[src/rtl/fabric_cfg_pkg.sv]
`default_nettype none
// ============================================================================
//  Module   : fabric_cfg_pkg
//  Purpose  : Shared types and helpers for the CLB fabric configuration
//             sequencer: FSM state encoding, default widths and a
//             column-index to one-hot strobe decode.
//  Ports    : (package, no ports)
//  Revision : 1.0  initial release
// ============================================================================
package fabric_cfg_pkg;

  localparam int NUM_COLS_DEF = 3;
  localparam int WORD_W_DEF   = 32;
  localparam int LEN_W_DEF    = 16;
  localparam int COL_W_DEF    = 2;

  // Upper bound on the column count the one-hot helper can express.
  localparam int MAX_COLS = 32;

  typedef enum logic [2:0] {
    S_IDLE  = 3'd0,
    S_LOAD  = 3'd1,
    S_SHIFT = 3'd2,
    S_SET   = 3'd3,
    S_DONE  = 3'd4,
    S_ERR   = 3'd5
  } state_t;

  // One-hot decode of a column index. An index outside the fabric yields
  // all zeros, so an out-of-range column can never raise a strobe.
  function automatic logic [MAX_COLS-1:0] col_onehot(input int unsigned col,
                                                     input int unsigned num_cols);
    logic [MAX_COLS-1:0] oh;
    oh = '0;
    if (col < num_cols && col < MAX_COLS) begin
      oh = {{(MAX_COLS-1){1'b0}}, 1'b1} << col;
    end
    return oh;
  endfunction

endpackage
`default_nettype wire

[src/rtl/cfg_piso.sv]
`default_nettype none
// ============================================================================
//  Module   : cfg_piso
//  Purpose  : WORD_W-bit parallel-load / serial-out shift register with a
//             bit counter. Bit 0 of the loaded word is presented first.
//  Ports    : clk, rst        - clock, synchronous active-high reset
//             load, din       - capture din and restart the bit count
//             shift           - shift right one place, advance bit count
//             serial_out      - current LSB of the shift register
//             last            - bit count is at WORD_W-1 (final bit)
//  Revision : 1.0  initial release
// ============================================================================
module cfg_piso #(
  parameter int WORD_W = 32
) (
  input  logic              clk,
  input  logic              rst,
  input  logic              load,
  input  logic              shift,
  input  logic [WORD_W-1:0] din,
  output logic              serial_out,
  output logic              last
);

  localparam int CNT_W = (WORD_W > 1) ? $clog2(WORD_W) : 1;

  logic [WORD_W-1:0] sr;
  logic [CNT_W-1:0]  bit_cnt;

  // Load wins over shift; the counter wraps naturally after the last bit.
  always_ff @(posedge clk) begin
    if (rst) begin
      sr      <= '0;
      bit_cnt <= '0;
    end else if (load) begin
      sr      <= din;
      bit_cnt <= '0;
    end else if (shift) begin
      sr      <= sr >> 1;
      bit_cnt <= bit_cnt + CNT_W'(1);
    end
  end

  assign serial_out = sr[0];
  assign last       = (bit_cnt == CNT_W'(WORD_W - 1));

endmodule
`default_nettype wire

[src/rtl/fabric_cfg_sequencer.sv]
`default_nettype none
// ============================================================================
//  Module   : fabric_cfg_sequencer
//  Purpose  : Serialises configuration words into the per-column shift/set
//             chains of the CLB fabric. A column-load command selects the
//             column and word count; each word is shifted LSB-first, one
//             bit per cycle, and a single set pulse latches the column.
//  Ports    : clk, rst            - fabric clock, synchronous active-high reset
//             cmd_valid/ready     - command handshake
//             cmd_col, cmd_len    - target column, number of words
//             data_valid/ready    - config word handshake
//             data_word           - config word, bit 0 shifted first
//             cfg_bit             - serial config data shared by all columns
//             shift_out, set_out  - per-column shift / set strobes
//             cen                 - configuration enable
//             busy, done, err     - status (done/err are one-cycle pulses)
//  Revision : 1.0  initial release
// ============================================================================
module fabric_cfg_sequencer
  import fabric_cfg_pkg::*;
#(
  parameter int NUM_COLS = NUM_COLS_DEF,
  parameter int WORD_W   = WORD_W_DEF,
  parameter int LEN_W    = LEN_W_DEF,
  parameter int COL_W    = COL_W_DEF
) (
  input  logic                clk,
  input  logic                rst,
  input  logic                cmd_valid,
  output logic                cmd_ready,
  input  logic [COL_W-1:0]    cmd_col,
  input  logic [LEN_W-1:0]    cmd_len,
  input  logic                data_valid,
  output logic                data_ready,
  input  logic [WORD_W-1:0]   data_word,
  output logic                cfg_bit,
  output logic [NUM_COLS-1:0] shift_out,
  output logic [NUM_COLS-1:0] set_out,
  output logic                cen,
  output logic                busy,
  output logic                done,
  output logic                err
);

  state_t           state;
  state_t           state_nxt;
  logic [COL_W-1:0] col;
  logic [COL_W-1:0] col_nxt;
  logic [LEN_W-1:0] words_left;
  logic [LEN_W-1:0] words_nxt;
  logic             shifting;

  logic             piso_load;
  logic             piso_shift;
  logic             piso_bit;
  logic             piso_last;

  logic [MAX_COLS-1:0] col_oh_wide;
  logic [NUM_COLS-1:0] col_oh;

  cfg_piso #(
    .WORD_W (WORD_W)
  ) u_piso (
    .clk        (clk),
    .rst        (rst),
    .load       (piso_load),
    .shift      (piso_shift),
    .din        (data_word),
    .serial_out (piso_bit),
    .last       (piso_last)
  );

  // -------------------------------------------------------------------------
  // Next-state logic. Outputs are decoded from the next state and registered
  // alongside it, so every output is a Moore function of registered state.
  // -------------------------------------------------------------------------
  always_comb begin
    state_nxt  = state;
    col_nxt    = col;
    words_nxt  = words_left;
    piso_load  = 1'b0;
    piso_shift = 1'b0;
    case (state)
      S_IDLE: begin
        if (cmd_valid) begin
          col_nxt   = cmd_col;
          words_nxt = cmd_len;
          if (32'(cmd_col) >= NUM_COLS) begin
            state_nxt = S_ERR;
          end else if (cmd_len == '0) begin
            state_nxt = S_SET;
          end else begin
            state_nxt = S_LOAD;
          end
        end
      end
      S_LOAD: begin
        if (data_valid) begin
          piso_load = 1'b1;
          state_nxt = S_SHIFT;
        end
      end
      S_SHIFT: begin
        piso_shift = 1'b1;
        if (piso_last) begin
          words_nxt = words_left - LEN_W'(1);
          // words_left is checked before decrementing, so a full-scale
          // length counts down to zero without wrapping.
          state_nxt = (words_left == LEN_W'(1)) ? S_SET : S_LOAD;
        end
      end
      S_SET:   state_nxt = S_DONE;
      S_DONE:  state_nxt = S_IDLE;
      S_ERR:   state_nxt = S_IDLE;
      default: state_nxt = S_IDLE;
    endcase
  end

  // Decode of the column that will be active next cycle; an out-of-range
  // column decodes to all zeros.
  assign col_oh_wide = col_onehot(32'(col_nxt), NUM_COLS);
  assign col_oh      = col_oh_wide[NUM_COLS-1:0];

  always_ff @(posedge clk) begin
    if (rst) begin
      state      <= S_IDLE;
      col        <= '0;
      words_left <= '0;
      shifting   <= 1'b0;
      cmd_ready  <= 1'b1;
      data_ready <= 1'b0;
      cen        <= 1'b0;
      busy       <= 1'b0;
      done       <= 1'b0;
      err        <= 1'b0;
      shift_out  <= '0;
      set_out    <= '0;
    end else begin
      state      <= state_nxt;
      col        <= col_nxt;
      words_left <= words_nxt;
      shifting   <= (state_nxt == S_SHIFT);
      cmd_ready  <= (state_nxt == S_IDLE);
      data_ready <= (state_nxt == S_LOAD);
      cen        <= (state_nxt == S_LOAD) || (state_nxt == S_SHIFT) ||
                    (state_nxt == S_SET);
      busy       <= (state_nxt != S_IDLE);
      done       <= (state_nxt == S_DONE);
      err        <= (state_nxt == S_ERR);
      shift_out  <= (state_nxt == S_SHIFT) ? col_oh : '0;
      set_out    <= (state_nxt == S_SET)   ? col_oh : '0;
    end
  end

  // The shift register is loaded on the same edge that enters SHIFT, so its
  // LSB is already the first bit when the strobe rises.
  assign cfg_bit = shifting & piso_bit;

endmodule
`default_nettype wire

[config.mk]
export PLATFORM = ihp-sg13g2
export DESIGN_NAME = fabric_cfg_sequencer
export DESIGN_NICKNAME = d
export VERILOG_FILES = /design/src/rtl/fabric_cfg_pkg.sv /design/src/rtl/cfg_piso.sv /design/src/rtl/fabric_cfg_sequencer.sv
export SDC_FILE = /design/constraint.sdc
export NUM_CORES = 1
export LEC_CHECK = 0
export BUFFER_PORTS_ARGS = -buffer_cell sg13g2_buf_1
export CORE_AREA = 18 18 122 150
export CTS_BUF_LIST = sg13g2_buf_8
export CTS_CLUSTER_SIZE = 6
export DETAILED_ROUTE_END_ITERATION = 8
export DIE_AREA = 0 0 140 168
export PLACE_DENSITY = 0.7
export SYNTH_ARGS = -nofsm -noshare
export SYNTH_HDL_FRONTEND = slang
export SYNTH_SLANG_ARGS = --single-unit
[constraint.sdc]
create_clock -name clk -period 1.47 [get_ports clk]
set_input_delay 0.2205 -clock clk [delete_from_list [all_inputs] [get_ports clk]]
set_output_delay 0.2205 -clock clk [all_outputs]
set_load 0.03 [all_outputs]
Yosys cells after proc, flatten, opt, wreduce, memory -nomap -nowiden
Index checks and enable logic that the tools add are counted.
{"block": "op_classes", "addsub": 2, "n_lt_le_gt_ge": 2, "n_eq_ne": 12, "shifts": 1, "n_mux": 18, "bitwise": 3, "n_reduce_logical": 12}
{"cell": "two-way mux 32 bit", "count": 2}
{"cell": "two-way mux 16 bit", "count": 2}
{"cell": "case mux 16 bit (2 select lines)", "count": 1}
{"cell": "== test 16 x 1 -> 1 bit (second input constant)", "count": 1}
{"cell": "logical NOT 16 bit", "count": 1}
{"cell": "subtractor 16 x 1 -> 16 bit (second input constant)", "count": 1}
{"cell": "two-way mux 3 bit", "count": 5}
{"cell": "== test 3 x 2 -> 1 bit (second input constant)", "count": 4}
{"cell": "case mux 3 bit (4 select lines)", "count": 1}
{"cell": "two-way mux 2 bit", "count": 4}
{"cell": "== test 3 x 1 -> 1 bit (second input constant)", "count": 2}
{"cell": "== test 3 bit (second input constant)", "count": 2}
{"cell": "logical NOT 3 bit", "count": 2}
{"cell": "OR reduction 2 bit", "count": 3}
{"cell": "adder 5 x 1 -> 5 bit (second input constant)", "count": 1}
{"cell": "== test 5 bit (second input constant)", "count": 1}
{"cell": "inequality test 2 bit (second input constant)", "count": 2}
{"cell": "nonzero test 2 bit", "count": 2}
{"cell": "two-way mux 1 bit", "count": 3}
{"cell": "AND reduction 3 bit", "count": 1}
{"cell": "nonzero test 3 bit", "count": 1}
{"cell": "left shift 1 x 2 -> 3 bit (first input constant)", "count": 1}
{"cell": ">= comparator 2 bit (second input constant)", "count": 1}
{"cell": "logical OR 1 bit", "count": 2}
{"cell": "3 further kinds", "count": 4}
{"block": "totals", "reg_bits": 71, "inputBits": 54, "output_inout_bits": 13, "word_cells": 64}

Depth between registers and ports, before layout
Gate-level depths: netlist of the first run.
{"block": "depth", "depth_word": 8, "mapped_depth": 7, "ltp_nobuf": 5}

By module
A second synthesis of the first run with hierarchy kept.
{"block": "hier_totals", "hier_cells": 419, "hier_area_um2": 7277.3}
{"module": "fabric_cfg_sequencer", "instances": 1, "cells_per_inst": 220, "area_each_um2": 3643.1, "seq_area_each_um2": 1665.6}
{"module": "cfg_piso", "instances": 1, "cells_per_inst": 199, "area_each_um2": 3634.2, "seq_area_each_um2": 1812.6}

Worst setup path after synthesis of the first run
OpenSTA, ideal clock, no wires.
{"block": "synth_path", "path_kind": "reg2reg", "startpoint": "register words_left[4]", "endpoint": "register words_left[11]", "setup_ps": 138, "t_arrival_ps": 1000, "required_ps": 1332, "setup_slack_ps": 332, "path_stages_with_launch": 6, "path_buffers": 0, "synth_period_minus_slack_ps": 1138, "path_cell_list": "dfrbpq_1 -> or4_1 -> or4_2 -> o21ai_1 -> nand2_1 -> a221oi_1"}
{"block": "synth_via", "elab_chain_cells": 3}
{"item": "start, declared", "line": "fabric_cfg_sequencer.sv:49", "rtl": "logic [LEN_W-1:0] words_left;"}
{"item": "start signal, assigned", "line": "fabric_cfg_sequencer.sv:141", "rtl": "words_left <= words_nxt;"}
{"item": "subtractor 16 x 1 -> 16 bit", "line": "fabric_cfg_sequencer.sv:106", "rtl": "words_nxt = words_left - LEN_W'(1);"}
{"item": "two-way mux 16 bit", "line": "fabric_cfg_sequencer.sv:105", "rtl": "if (piso_last) begin"}
{"item": "case mux 16 bit (2 select lines)", "line": "fabric_cfg_sequencer.sv:83", "rtl": "case (state)"}
Every way passes these cells. The select of a mux whose other input is x is not followed.
A chain may end at the register's enable or synchronous reset.

Worst setup path in the final report of the first run
{"block": "layout_path", "startpoint": "register words_left[4]", "endpoint": "register set_out[0]"}
{"block": "layout_via", "elab_chain_cells": 7}
{"item": "== test 16 x 1 -> 1 bit", "line": "fabric_cfg_sequencer.sv:109", "rtl": "state_nxt = (words_left == LEN_W'(1)) ? S_SET : S_LOAD;"}
{"item": "two-way mux 2 bit", "line": "fabric_cfg_sequencer.sv:109"}
{"item": "two-way mux 3 bit", "line": "fabric_cfg_sequencer.sv:105"}
{"item": "case mux 3 bit (4 select lines)", "line": "fabric_cfg_sequencer.sv:83"}
{"item": "== test 3 x 2 -> 1 bit", "line": "fabric_cfg_sequencer.sv:151", "rtl": "set_out <= (state_nxt == S_SET) ? col_oh : '0;"}
{"item": "NOT 1 bit (no source line)"}
{"item": "OR reduction 2 bit (no source line)"}
{"item": "end signal, assigned", "line": "fabric_cfg_sequencer.sv:151"}
{"item": "end, declared", "line": "fabric_cfg_sequencer.sv:38", "rtl": "output logic [NUM_COLS-1:0] set_out,"}
Every way passes these cells.

==> results.txt, run 1 <==
The highest net fanout along the worst path works out to 7. Entering global routing, the biggest net connects 17 pins. The wire length on Metal4 was 220 um. STA classifies the critical path startpoint as a register. STA classifies the critical path endpoint as a register.

Final-report setup violation count: 0. The tools report the proportion of synthesized chip area in sequential cells as 0.532. The run finished, with violations left.

Using the TritonRoute via totals, the vias-per-cell ratio works out to 5.64. The count of different cell masters after synthesis came out at 34. The tools report the number of nets at the end of the flow as 624.

In this run the worst hold path is classified as primary input to register. By startpoint and endpoint, the worst setup path is classified as register to register. The all-layer global routing usage was 0.0743. The highest routed metal layer was Metal4. For the final routed database, the setup TNS stands at 0 ps. The number of DRC violations after detailed routing came out at 0.

The total routed wire length on the Metal2 layer was 6950 um; the site row count was 34. The die footprint is 23500 sq um, and the via count of the first global-routing pass is 3319. The final RePlAce weighted congestion came out at 0.491. The logs give 0 for the number of antenna violations at the first check in global routing and 184 ps for the minimum hold slack. The count of buffers from port buffering came out at 66. The run gives 8150 sq um as the post-route cell area. For this design, the CTS-stage hold fixing added 0 buffers. Period utilization: 0.924. For this run, the top clock speed supported by timing is 736 MHz.

The repair_antennas step left the layout with diodes totalling 0. The number of hold-slack violations in the final timing report is 0, and the sum of Metal3 wire segment lengths after detailed routing is 4910 um. The total of max-cap violations is 0.

The tools report the top-level port count as 67. Count of warnings emitted by yosys: 1. The logs give 0 for the count of final max-slew check failures and 12100 um for the routed wire length.

The leakage power was 0.354 uW. The run gives 0 as the residual overflow from global routing. The actual slew at the worst max-slew pin came out at 396 ps.

The first global-routing pass estimated 19900 um of wire. The mapped netlist covers 6540 sq um. The shortest clock period the worst path allows after layout was 1360 ps. The well tap count came out at 0. The total placed instance area came out at 7690 sq um. The final reports fail on max-fanout violations.

Dividing the synthesized area by the synthesized cell count gives 16.6 sq um. Data on the critical path arrives at its endpoint at 1430 ps. The floorplan step set the die height to 168 um. The die is 140 um wide.

Clock skew on the completed layout was measured at 3.90 ps. For the number of instances in the synthesized netlist, the log shows 395. The maximum vdd ir drop came out at 0.00562 V. The detailed-routing iteration count for the pre-antenna-repair pass was 4; the number of synthesized register bits was 71. The depth of the CTS H-tree came out at 4. The worst register-to-register path begins at words_left[4]$_SDFFE_PP0P_.

The number of buffers inserted to repair setup after CTS is 0. The placed wire-length estimate came out at 9620 um. In this run the power density over the cells is 565 nW/um^2.

The run gives 2 as the maximum root-to-sink buffer count. The layout overhead on the synthesized area is 24.7%. The count of nets left with antenna violations once routing finished came out at 0. The filler cells instantiated in the layout total 735. Initial DRC count: 199. Detailed routing inserted a total of 3254 vias. The clock-pin slew on the worst setup and hold paths works out to 30 ps. The initial core utilization was 0.491; the required time of the critical path was 1540 ps. The logs give 0.612 for the core utilization of the finished layout and 13300 sq um for the core outline area. The tools report the total power draw as 4610 uW. The fraction of layout cells with a size suffix above 1 is 0.0693.

Root buffer cell: sg13g2_buf_8. Counting every sink on the clock net gives 71. The critical path starts at words_left[4]$_SDFFE_PP0P_. Setup repair after global routing left no endpoint under its margin. After detailed routing, the average wire length per cell comes to 20.9 um. At the later pin of the worst-skew pair, clock insertion delay measures 220 ps.

Clock tree synthesis inserted a total of 17 buffers. TritonCTS built the clock tree. The run gives 0.842 as the worst-case headroom to the max-slew limit. The run gives 1 as the max-fanout violation count. The origin of the worst min-delay path was data_word[0].
## sequential cells by signal, indices dropped and copies added, names as in the netlist
| register | count |
|---|---|
| busy | 1 |
| done | 1 |
| u_piso.bit_cnt | 5 |
| u_piso.sr | 32 |
| set_out | 3 |
| data_ready | 1 |
| cen | 1 |
| state | 3 |
| err | 1 |
| shift_out | 3 |
| shifting | 1 |
| cmd_ready | 1 |
| col | 2 |
| words_left | 16 |
## final timing paths
path                                end  slack [ps]  cells past startpoint
max               set_out[0]$_SDFF_PP0_         110                      6
min           u_piso.sr[0]$_SDFFE_PP0P_         180                      3
max reg2reg       set_out[0]$_SDFF_PP0_         110                      6
min reg2reg  u_piso.sr[12]$_SDFFE_PP0P_         300                      2
## what timing repair did
action,4_1_cts,5_1_grt
hold endpoints to repair,0,0
setup endpoints to repair,0,20
gates resized for setup,0,6
## where the power goes
part	switching [uW]	internal (uW)	total [uW]
clock	519	858	1380
combinational	279	168	447
sequential	41.0	2740	2780
## worst max-delay path, cell delays in order (launching register included)
cell and delay (ps):
sg13g2_dfrbpq_1 210, sg13g2_or4_1 300, sg13g2_nor4_2 110, sg13g2_nand4_1 160, sg13g2_and3_2 180, sg13g2_buf_1 100
sg13g2_nor4_1 150
## Yosys cell counts
master	count	share of area
sg13g2_nor3_1	19	0.026
sg13g2_nand3b_1	2	0.0039
sg13g2_mux2_1	4	0.011
sg13g2_nand4_1	3	0.0050
sg13g2_a21oi_2	1	0.0022
sg13g2_dfrbpq_1	71	0.53
sg13g2_or3_1	1	0.0019
sg13g2_or2_1	5	0.0069
sg13g2_and2_1	11	0.015
sg13g2_or4_1	4	0.0089
sg13g2_nor3_2	2	0.0050
sg13g2_a221oi_1	2	0.0044
sg13g2_or4_2	1	0.0025
sg13g2_a21o_1	6	0.012
sg13g2_and3_1	5	0.0097
sg13g2_buf_1	19	0.021
sg13g2_o21ai_1	22	0.031
sg13g2_nand2b_1	4	0.0056
sg13g2_nor4_2	3	0.010
sg13g2_buf_2	9	0.012
sg13g2_xnor2_1	2	0.0044
sg13g2_nor2_1	23	0.026
sg13g2_nand2b_2	1	0.0022
sg13g2_nand2_1	46	0.051
sg13g2_inv_1	11	0.0092
sg13g2_nand3_1	5	0.0069
sg13g2_buf_8	1	0.0036
sg13g2_and3_2	1	0.0019
sg13g2_a22oi_1	33	0.055
sg13g2_a21oi_1	60	0.083
sg13g2_nor4_1	11	0.018
sg13g2_nor2b_1	3	0.0042
sg13g2_tiehi	1	0.0011
sg13g2_xor2_1	3	0.0067
## through the flow
step / std cells / setup slack [ps]
CTS: 577 / 86.0
floorplan: 465 / 332
detailed placement: 551 / 104
global placement: 551 / 148
finish: 577 / 112
global route: 577 / 4.52
## kinds of logic after synthesis
family / synth area share
flops: 0.532
compound gates: 0.187
other cells: 0.00111
xor+xnor: 0.0111
mux: 0.0111
simple gates: 0.211
buf+inv: 0.0464
## cell usage in the layout (no fill, tap or decap), drive strengths merged
master,synthesis,layout
inv,11,20
or4,5,5
and2,11,11
nor4,14,14
nand4,3,3
a21oi,61,61
nand2,46,46
xnor2,2,2
a221oi,2,2
and3,6,6
nor2b,3,3
nand3,5,5
nand2b,5,5
a21o,6,6
tiehi,1,71
nor3,21,21
mux2,4,4
nand3b,2,2
or2,5,5
or3,1,1
dfrbpq,71,71
xor2,3,3
a22oi,33,33
o21ai,22,22
nor2,23,23
buf,29,132
## routing by layer
metal   track usage  vias up
Metal3        0.106       54
Metal4            0        0
Metal1            -     1759
Metal2        0.202     1441
Metal5            0        -
## area by class of cell
class	instances	area [sq um]	area share
sequential	71	3480	0.427
tie	71	515	0.0632
clock buffer	17	401	0.0492
clock inverter	9	49.0	0.00601
timing repair buffer	115	887	0.109
inverter	11	59.9	0.00734
multi-input combinational	283	2760	0.339
Power figures use the tool's default switching activity.
==> run 2, diff against run 1 <==
Settings changed: REMOVE_ABC_BUFFERS set to 1.
==> run 2 against run 1 <==
  * The flow still finishes with violations (max-fanout violations)
  * Clock skew increased by 8.6 ps
  * Sequential cell count unchanged
  * Power increased by 0.56%
  * Final cell count unchanged
  * Non-clock buffer count unchanged
  * Global-route usage increased by 0.27 points
  * Critical path depth unchanged
  * Sequential power about the same
  * Die area unchanged
  * Critical endpoint is now u_piso.sr[24]$_SDFFE_PP0P_
==> results.txt, run 2 (synthesis gave the netlist of run 1 again) <==
The run gives 67 as the top-level port count. Of all nets on the critical path, the largest fanout is 8. Across the placement rows, the number of tap cells is 0. Root buffer cell: sg13g2_buf_8. IR analysis of the VDD net gives a maximum drop of 0.00451 V. The checks that failed: max-fanout violations. The run gives 195 as the initial DRC count. The count of final max-slew check failures came out at 0. The startpoint of the most critical setup path was state[2]$_SDFF_PP0_. u_piso.sr holds more flip-flops than any other register. The period utilization came out at 0.893. The logs give 230 ps for the clock insertion delay at the later pin of the skew report and 0 for the number of buffers inserted to repair setup after CTS. The wire length of the first global-routing pass was 20400 um. Port buffering added 66 buffers. STA puts the critical path data arrival time at 1410 ps. The register with the most flip-flops in the layout has 32 of them.

The run finished, with violations left. The area growth from synthesis to layout is 24.4%. The highest routed metal layer is Metal4. In this run the static leakage power is 0.352 uW.

Power per cell area: 570 nW/um^2. From bottom edge to top edge, the die measures 168 um. The logs give 13300 sq um for the core outline area and 1 for the max-fanout violation count. The mean number of vias per cell was 5.65. The required time of the critical path was 1570 ps. The critical path launch point type was a register.

After clock tree synthesis, the clock-pin slew on the worst setup and hold paths is 30 ps. The via count of the first global-routing pass is 3338, and the sum of Metal3 wire segment lengths after detailed routing is 5210 um. The highest attainable clock frequency came out at 761 MHz. The area occupied by multi-input gates is 2750 sq um, and the number of hold-slack violations in the final timing report is 0. The pre-antenna-repair detailed-routing pass consisted of 4 iterations.

TritonCTS built the clock tree. The sequential cells in the finished layout cover a total of 3480 sq um. The logs give 0.880 for the worst-case headroom to the max-slew limit and 0 for the antenna violation net count after detailed routing. For the final-report setup violation count, the log shows 0.

The initialized floorplan defines 34 standard-cell rows. At the end of routability-driven placement, the weighted congestion stood at 0.482. The total of max-cap violations is 0, and the antenna diode instance count is 0. The logs give 0.0770 for the all-layer global routing usage and 12.5 ps for the worst clock skew on the final layout. The logs give 177 ps for the minimum hold slack and 0 ps for the aggregate negative setup slack. The fraction of layout cells with a size suffix above 1 is 0.0589. After detailed routing, the wire length on Metal2 is 7030 um.

After routing the design area is 8130 sq um. In the final design database the tool counted 624 nets. The worst hold path belongs to the class primary input to register. The actual slew at the worst max-slew pin was 302 ps. The wire length per cell is 22.0 um, and the maximum root-to-sink buffer count is 2. For the wire length on Metal4, the log shows 436 um.

The top cell types in the final layout, fill and taps aside, are sg13g2_buf_1 (108), sg13g2_dfrbpq_1 (71), sg13g2_tiehi (71). The final route contains 3261 vias. Global routing finished with a remaining overflow of 0.

The clock tree synthesis step divided the H-tree into 4 levels. For this design, the CTS-stage hold fixing added 0 buffers. The type of the worst setup path was register to register. Setup repair after global routing left no endpoint under its margin. Shortest clock period the worst path allows after layout: 1310 ps. The endpoint class of the critical path is a register.

The number of sinks on the clock net came out at 71. The filler cells instantiated in the layout total 740. Leaving out fill and tap cells, the most frequent cell in the layout is sg13g2_buf_1.

The number of antenna violations at the first check in global routing was 0; the maximum number of pins on one net before global-route repair was 17. After detailed routing, the total wire length is 12700 um. For the number of gates given a new drive strength after cts, the log shows 0.

In this run the cell area measured after placement is 7680 sq um. The number of clock buffers added by TritonCTS is 17. The die covers 23500 sq um. In the routed design, unresolved DRC markers number 0. In this run the critical register-to-register path is launched from state[2]$_SDFF_PP0_. The worst hold path begins at data_word[0].

The largest registers in the layout are u_piso.sr: 32 flops, words_left: 16 flops, u_piso.bit_cnt: 5 flops. The initial core utilization is 0.491. In this run the horizontal extent of the chip is 140 um. Power comes to 4630 uW.

The tools report the placed wire-length estimate as 9980 um.
run 2: through the flow:
stage               setup WS, ps  utilization  std cells
detailed placement          91.1        0.576        551
CTS                         71.8        0.610        577
floorplan                   -900            -        436
finish                       157        0.610        577
global placement             171        0.576        551
global route                14.5        0.610        577
run 2: routing by layer:
metal,vias up,track usage
Metal1,1759,-
Metal2,1413,0.206
Metal3,89,0.112
Metal4,0,0.00138
Metal5,-,0
run 2: path summary, 6_finish.rpt:
path | to | slack [ps] | cells after the start
min | u_piso.sr[0]$_SDFFE_PP0P_ | 180 | 3
min reg2reg | u_piso.sr[4]$_SDFFE_PP0P_ | 300 | 2
max reg2reg | u_piso.sr[24]$_SDFFE_PP0P_ | 160 | 6
max | u_piso.sr[24]$_SDFFE_PP0P_ | 160 | 6
run 2: power by group:
| part | switching (uW) | internal [uW] |
|---|---|---|
| sequential | 44.6 | 2740 |
| combinational | 279 | 166 |
| clock | 544 | 858 |
| total | 868 | 3770 |
run 2: final cells by class:
type / instances / share of cell area
inverter: 11 / 0.00736
clock inverter: 9 / 0.00602
tie: 71 / 0.0634
timing repair buffer: 115 / 0.108
sequential: 71 / 0.428
multi-input combinational: 283 / 0.338
clock buffer: 17 / 0.0493
run 2: critical path, cell delays in order (launching register included):
cell,delay (ps)
sg13g2_dfrbpq_1,210
sg13g2_nand2b_2,190
sg13g2_nor2_2,150
sg13g2_buf_1,210
sg13g2_buf_1,220
sg13g2_a22oi_1,100
sg13g2_a21oi_1,90
==> run 3, diff against run 2 <==
Settings changed: CELL_PAD_IN_SITES_DETAIL_PLACEMENT set to 0, CELL_PAD_IN_SITES_GLOBAL_PLACEMENT set to 1, CORE_AREA 18 18 122 150 to 18 18 126 156, DIE_AREA 0 0 140 168 to 0 0 144 174, PLACE_DENSITY 0.7 to 0.79, REMOVE_ABC_BUFFERS 1 to unset.
==> run 3 against run 2 <==
  * The run still ends with max-fanout violations unresolved
  * Clock power barely moved
  * Critical path depth grew 1
  * Combinational power shrank 0.9%
  * Power decreased by 0.30%
  * Non-clock buffer count did not move
  * Die area up 6.5%
  * Global-route usage down 0.59 points
  * Count of clock-buffer cells in the layout did not move
  * Hold slack worse by 13 ps
  * Core utilization is 5.4 points lower
  * First-iteration DRC count fell by 2.6%
  * Largest cell class unchanged
  * Largest power group unchanged
  * Highest routed layer unchanged
==> results.txt, run 3 (synthesis gave the netlist of run 1 again) <==
The die height is 174 um. The residual overflow from global routing was 0. Across all layers, the routed design uses 3230 vias. The register with the most flip-flops in the layout has 32 of them. For the total power draw, the log shows 4620 uW.

The root buffer cell chosen for the clock tree is sg13g2_buf_8. Setup repair after global routing left no endpoint under its margin. In the routed layout, each cell is associated on average with a via count of 5.60. Depth of the CTS H-tree: 4. Counting flops per register, the top entry is u_piso.sr.

The fraction of layout cells with a size suffix above 1 came out at 0.0641. The number of gates resized after CTS was 0. For the site row count, the log shows 36.

Placed wire-length estimate: 9810 um. The maximum number of pins on one net before global-route repair is 17. The number of CTS-inserted buffers is 17, and the shortest clock period the worst path allows after layout is 1370 ps. The top-level port count came out at 67. The tools report the reg-to-reg setup timing slack as 100 ps. The logs give 4 for the detailed-routing iteration count for the pre-antenna-repair pass and 0 for the antenna violation net count after detailed routing. Counting instances, the worst hold path has a depth of 2. The wire length per cell was 21.7 um. Initial core utilization: 0.447. Clock tree synthesis found a total of 71 sinks. The all-layer global routing usage was 0.0711; the worst path buffer plus inverter count was 2. For the number of antenna violations at the first check in global routing, the log shows 0. The routed design uses 5340 um of Metal3 wire. In this run the number of cells on the critical path is 7.

For the number of hold-slack violations in the final timing report, the log shows 0. The combinational cell fraction of total power came out at 0.095. The worst setup path is captured at a register.

The via count of the first global-routing pass came out at 3299. The leakage power is 0.438 uW, and the actual slew at the worst max-slew pin is 394 ps. VDD sags by at most 0.00504 V. In this design, the stage delay of the slowest critical-path cell is 270 ps. In this run the worst hold path is classified as primary input to register. After detailed routing, the total wire length is 12500 um.

After clock tree synthesis, the flow added hold-fix buffers numbering 0. At the end of the flow, the number of nets in the layout was 624. For the aggregate negative setup slack, the log shows 0 ps.

The floorplan step defined a die boundary enclosing 25100 sq um. The first global-routing pass estimated 20400 um of wire. After detailed routing, the number of remaining DRC violations is 0. The worst setup path is launched from a register. For the worst setup path, the data required time is 1570 ps. The type of the worst setup path is register to register. The max-fanout violation count is 1. The final-report setup violation count came out at 0.

Summing all non-filler instances in the final layout gives an area of 8140 sq um. Of all nets on the critical path, the largest fanout is 8. During tapcell insertion the tool placed 0 well taps. Walking the worst path, the cells encountered are nand2b_2, nand2b_1, buf_4, buf_1, and2_1, o21ai_1, a21oi_1. The power per cell area is 567 nW/um^2, and the depth of the worst register-to-register path is 7.

Static timing analysis puts the maximum clock frequency at 729 MHz. The floorplan step defined a core boundary enclosing 14600 sq um. The logs give 0 for the antenna diode instance count and 0.490 for the final RePlAce weighted congestion. The clock insertion delay at the later pin of the skew report came out at 220 ps. For the initial DRC count, the log shows 190.

The total placed instance area is 7690 sq um, and the switching share of total power is 0.185. For the worst setup path, the data arrival time is 1470 ps. In the layout the commonest cells are sg13g2_buf_1 (104), sg13g2_dfrbpq_1 (71), sg13g2_tiehi (71). The count of buffers from port buffering is 66. The period utilization came out at 0.933.

The largest registers in the layout are u_piso.sr: 32 flops, words_left: 16 flops, u_piso.bit_cnt: 5 flops. The tools report the total routed wire length on the Metal2 layer as 6870 um. The wire length on Metal4 came out at 315 um. The analysis attributes to net switching a power of 855 uW. Clock skew on the completed layout was measured at 3.35 ps. The checks that failed: max-fanout violations.

Proportion of power drawn by flip-flops and latches: 0.603. The library cell used most frequently in the layout, excluding fill and tap cells, is sg13g2_buf_1. The chip width works out to 144 um. Family with the most delay on the worst path: simple AND/OR/NAND/NOR gates. The run finished, with violations left. The count of final max-slew check failures was 0; the layout overhead on the synthesized area was 24.5%.

The number of buffers inserted to repair setup after CTS was 0; the total of max-cap violations was 0. TritonCTS built the clock tree. Internal power comes to 3760 uW. Maximum root-to-sink buffer count: 2.

The worst-case headroom to the max-slew limit was 0.843. The run gives 0.302 as the clock network fraction of design power. The cell type of the slowest stage on the worst timing path is sg13g2_nand2b_1.

The clock-pin slew on the worst setup and hold paths works out to 30 ps.
-- run 3: final cells by class --
cell class | count | area [sq um]
fill | 833 | 6490
sequential | 71 | 3480
multi-input combinational | 283 | 2750
timing repair buffer | 115 | 889
tie | 71 | 515
clock buffer | 17 | 401
inverter | 11 | 59.9
clock inverter | 9 | 49.0
-- run 3: per-stage QoR --
step	setup WS [ps]	hold WS, ps	util	cells
after global routing	1.90	165	0.556	577
final	98.3	164	0.556	577
after CTS	110	158	0.556	577
after floorplan	332	278	-	465
after detailed placement	120	292	0.526	551
after global placement	169	286	0.525	550
-- run 3: path summary, 6_finish.rpt --
path	from	end
hold / removal	rst	words_left[12]$_SDFFE_PP0P_
setup / recovery	state[2]$_SDFF_PP0_	words_left[9]$_SDFFE_PP0P_
setup reg to reg	state[2]$_SDFF_PP0_	words_left[9]$_SDFFE_PP0P_
hold reg to reg	u_piso.sr[14]$_SDFFE_PP0P_	u_piso.sr[14]$_SDFFE_PP0P_
-- run 3: layer usage --
| metal | GRT usage | share of wire |
|---|---|---|
| Metal5 | 0 | 0 |
| Metal4 | 0 | 0.025 |
| Metal3 | 0.105 | 0.43 |
| Metal2 | 0.190 | 0.55 |
-- run 3: power groups by stage --
| stage | clock (uW) | combinational, uW | sequential [uW] |
|---|---|---|---|
| 5_1_grt | 1510 | 497 | 2790 |
| 3_5_place_dp | 0 | 437 | 2810 |
| 2_1_floorplan | 0 | 286 | 2810 |
| 6_report | 1390 | 441 | 2780 |
| 4_1_cts | 1430 | 440 | 2780 |
| 3_3_place_gp | 0 | 433 | 2810 |
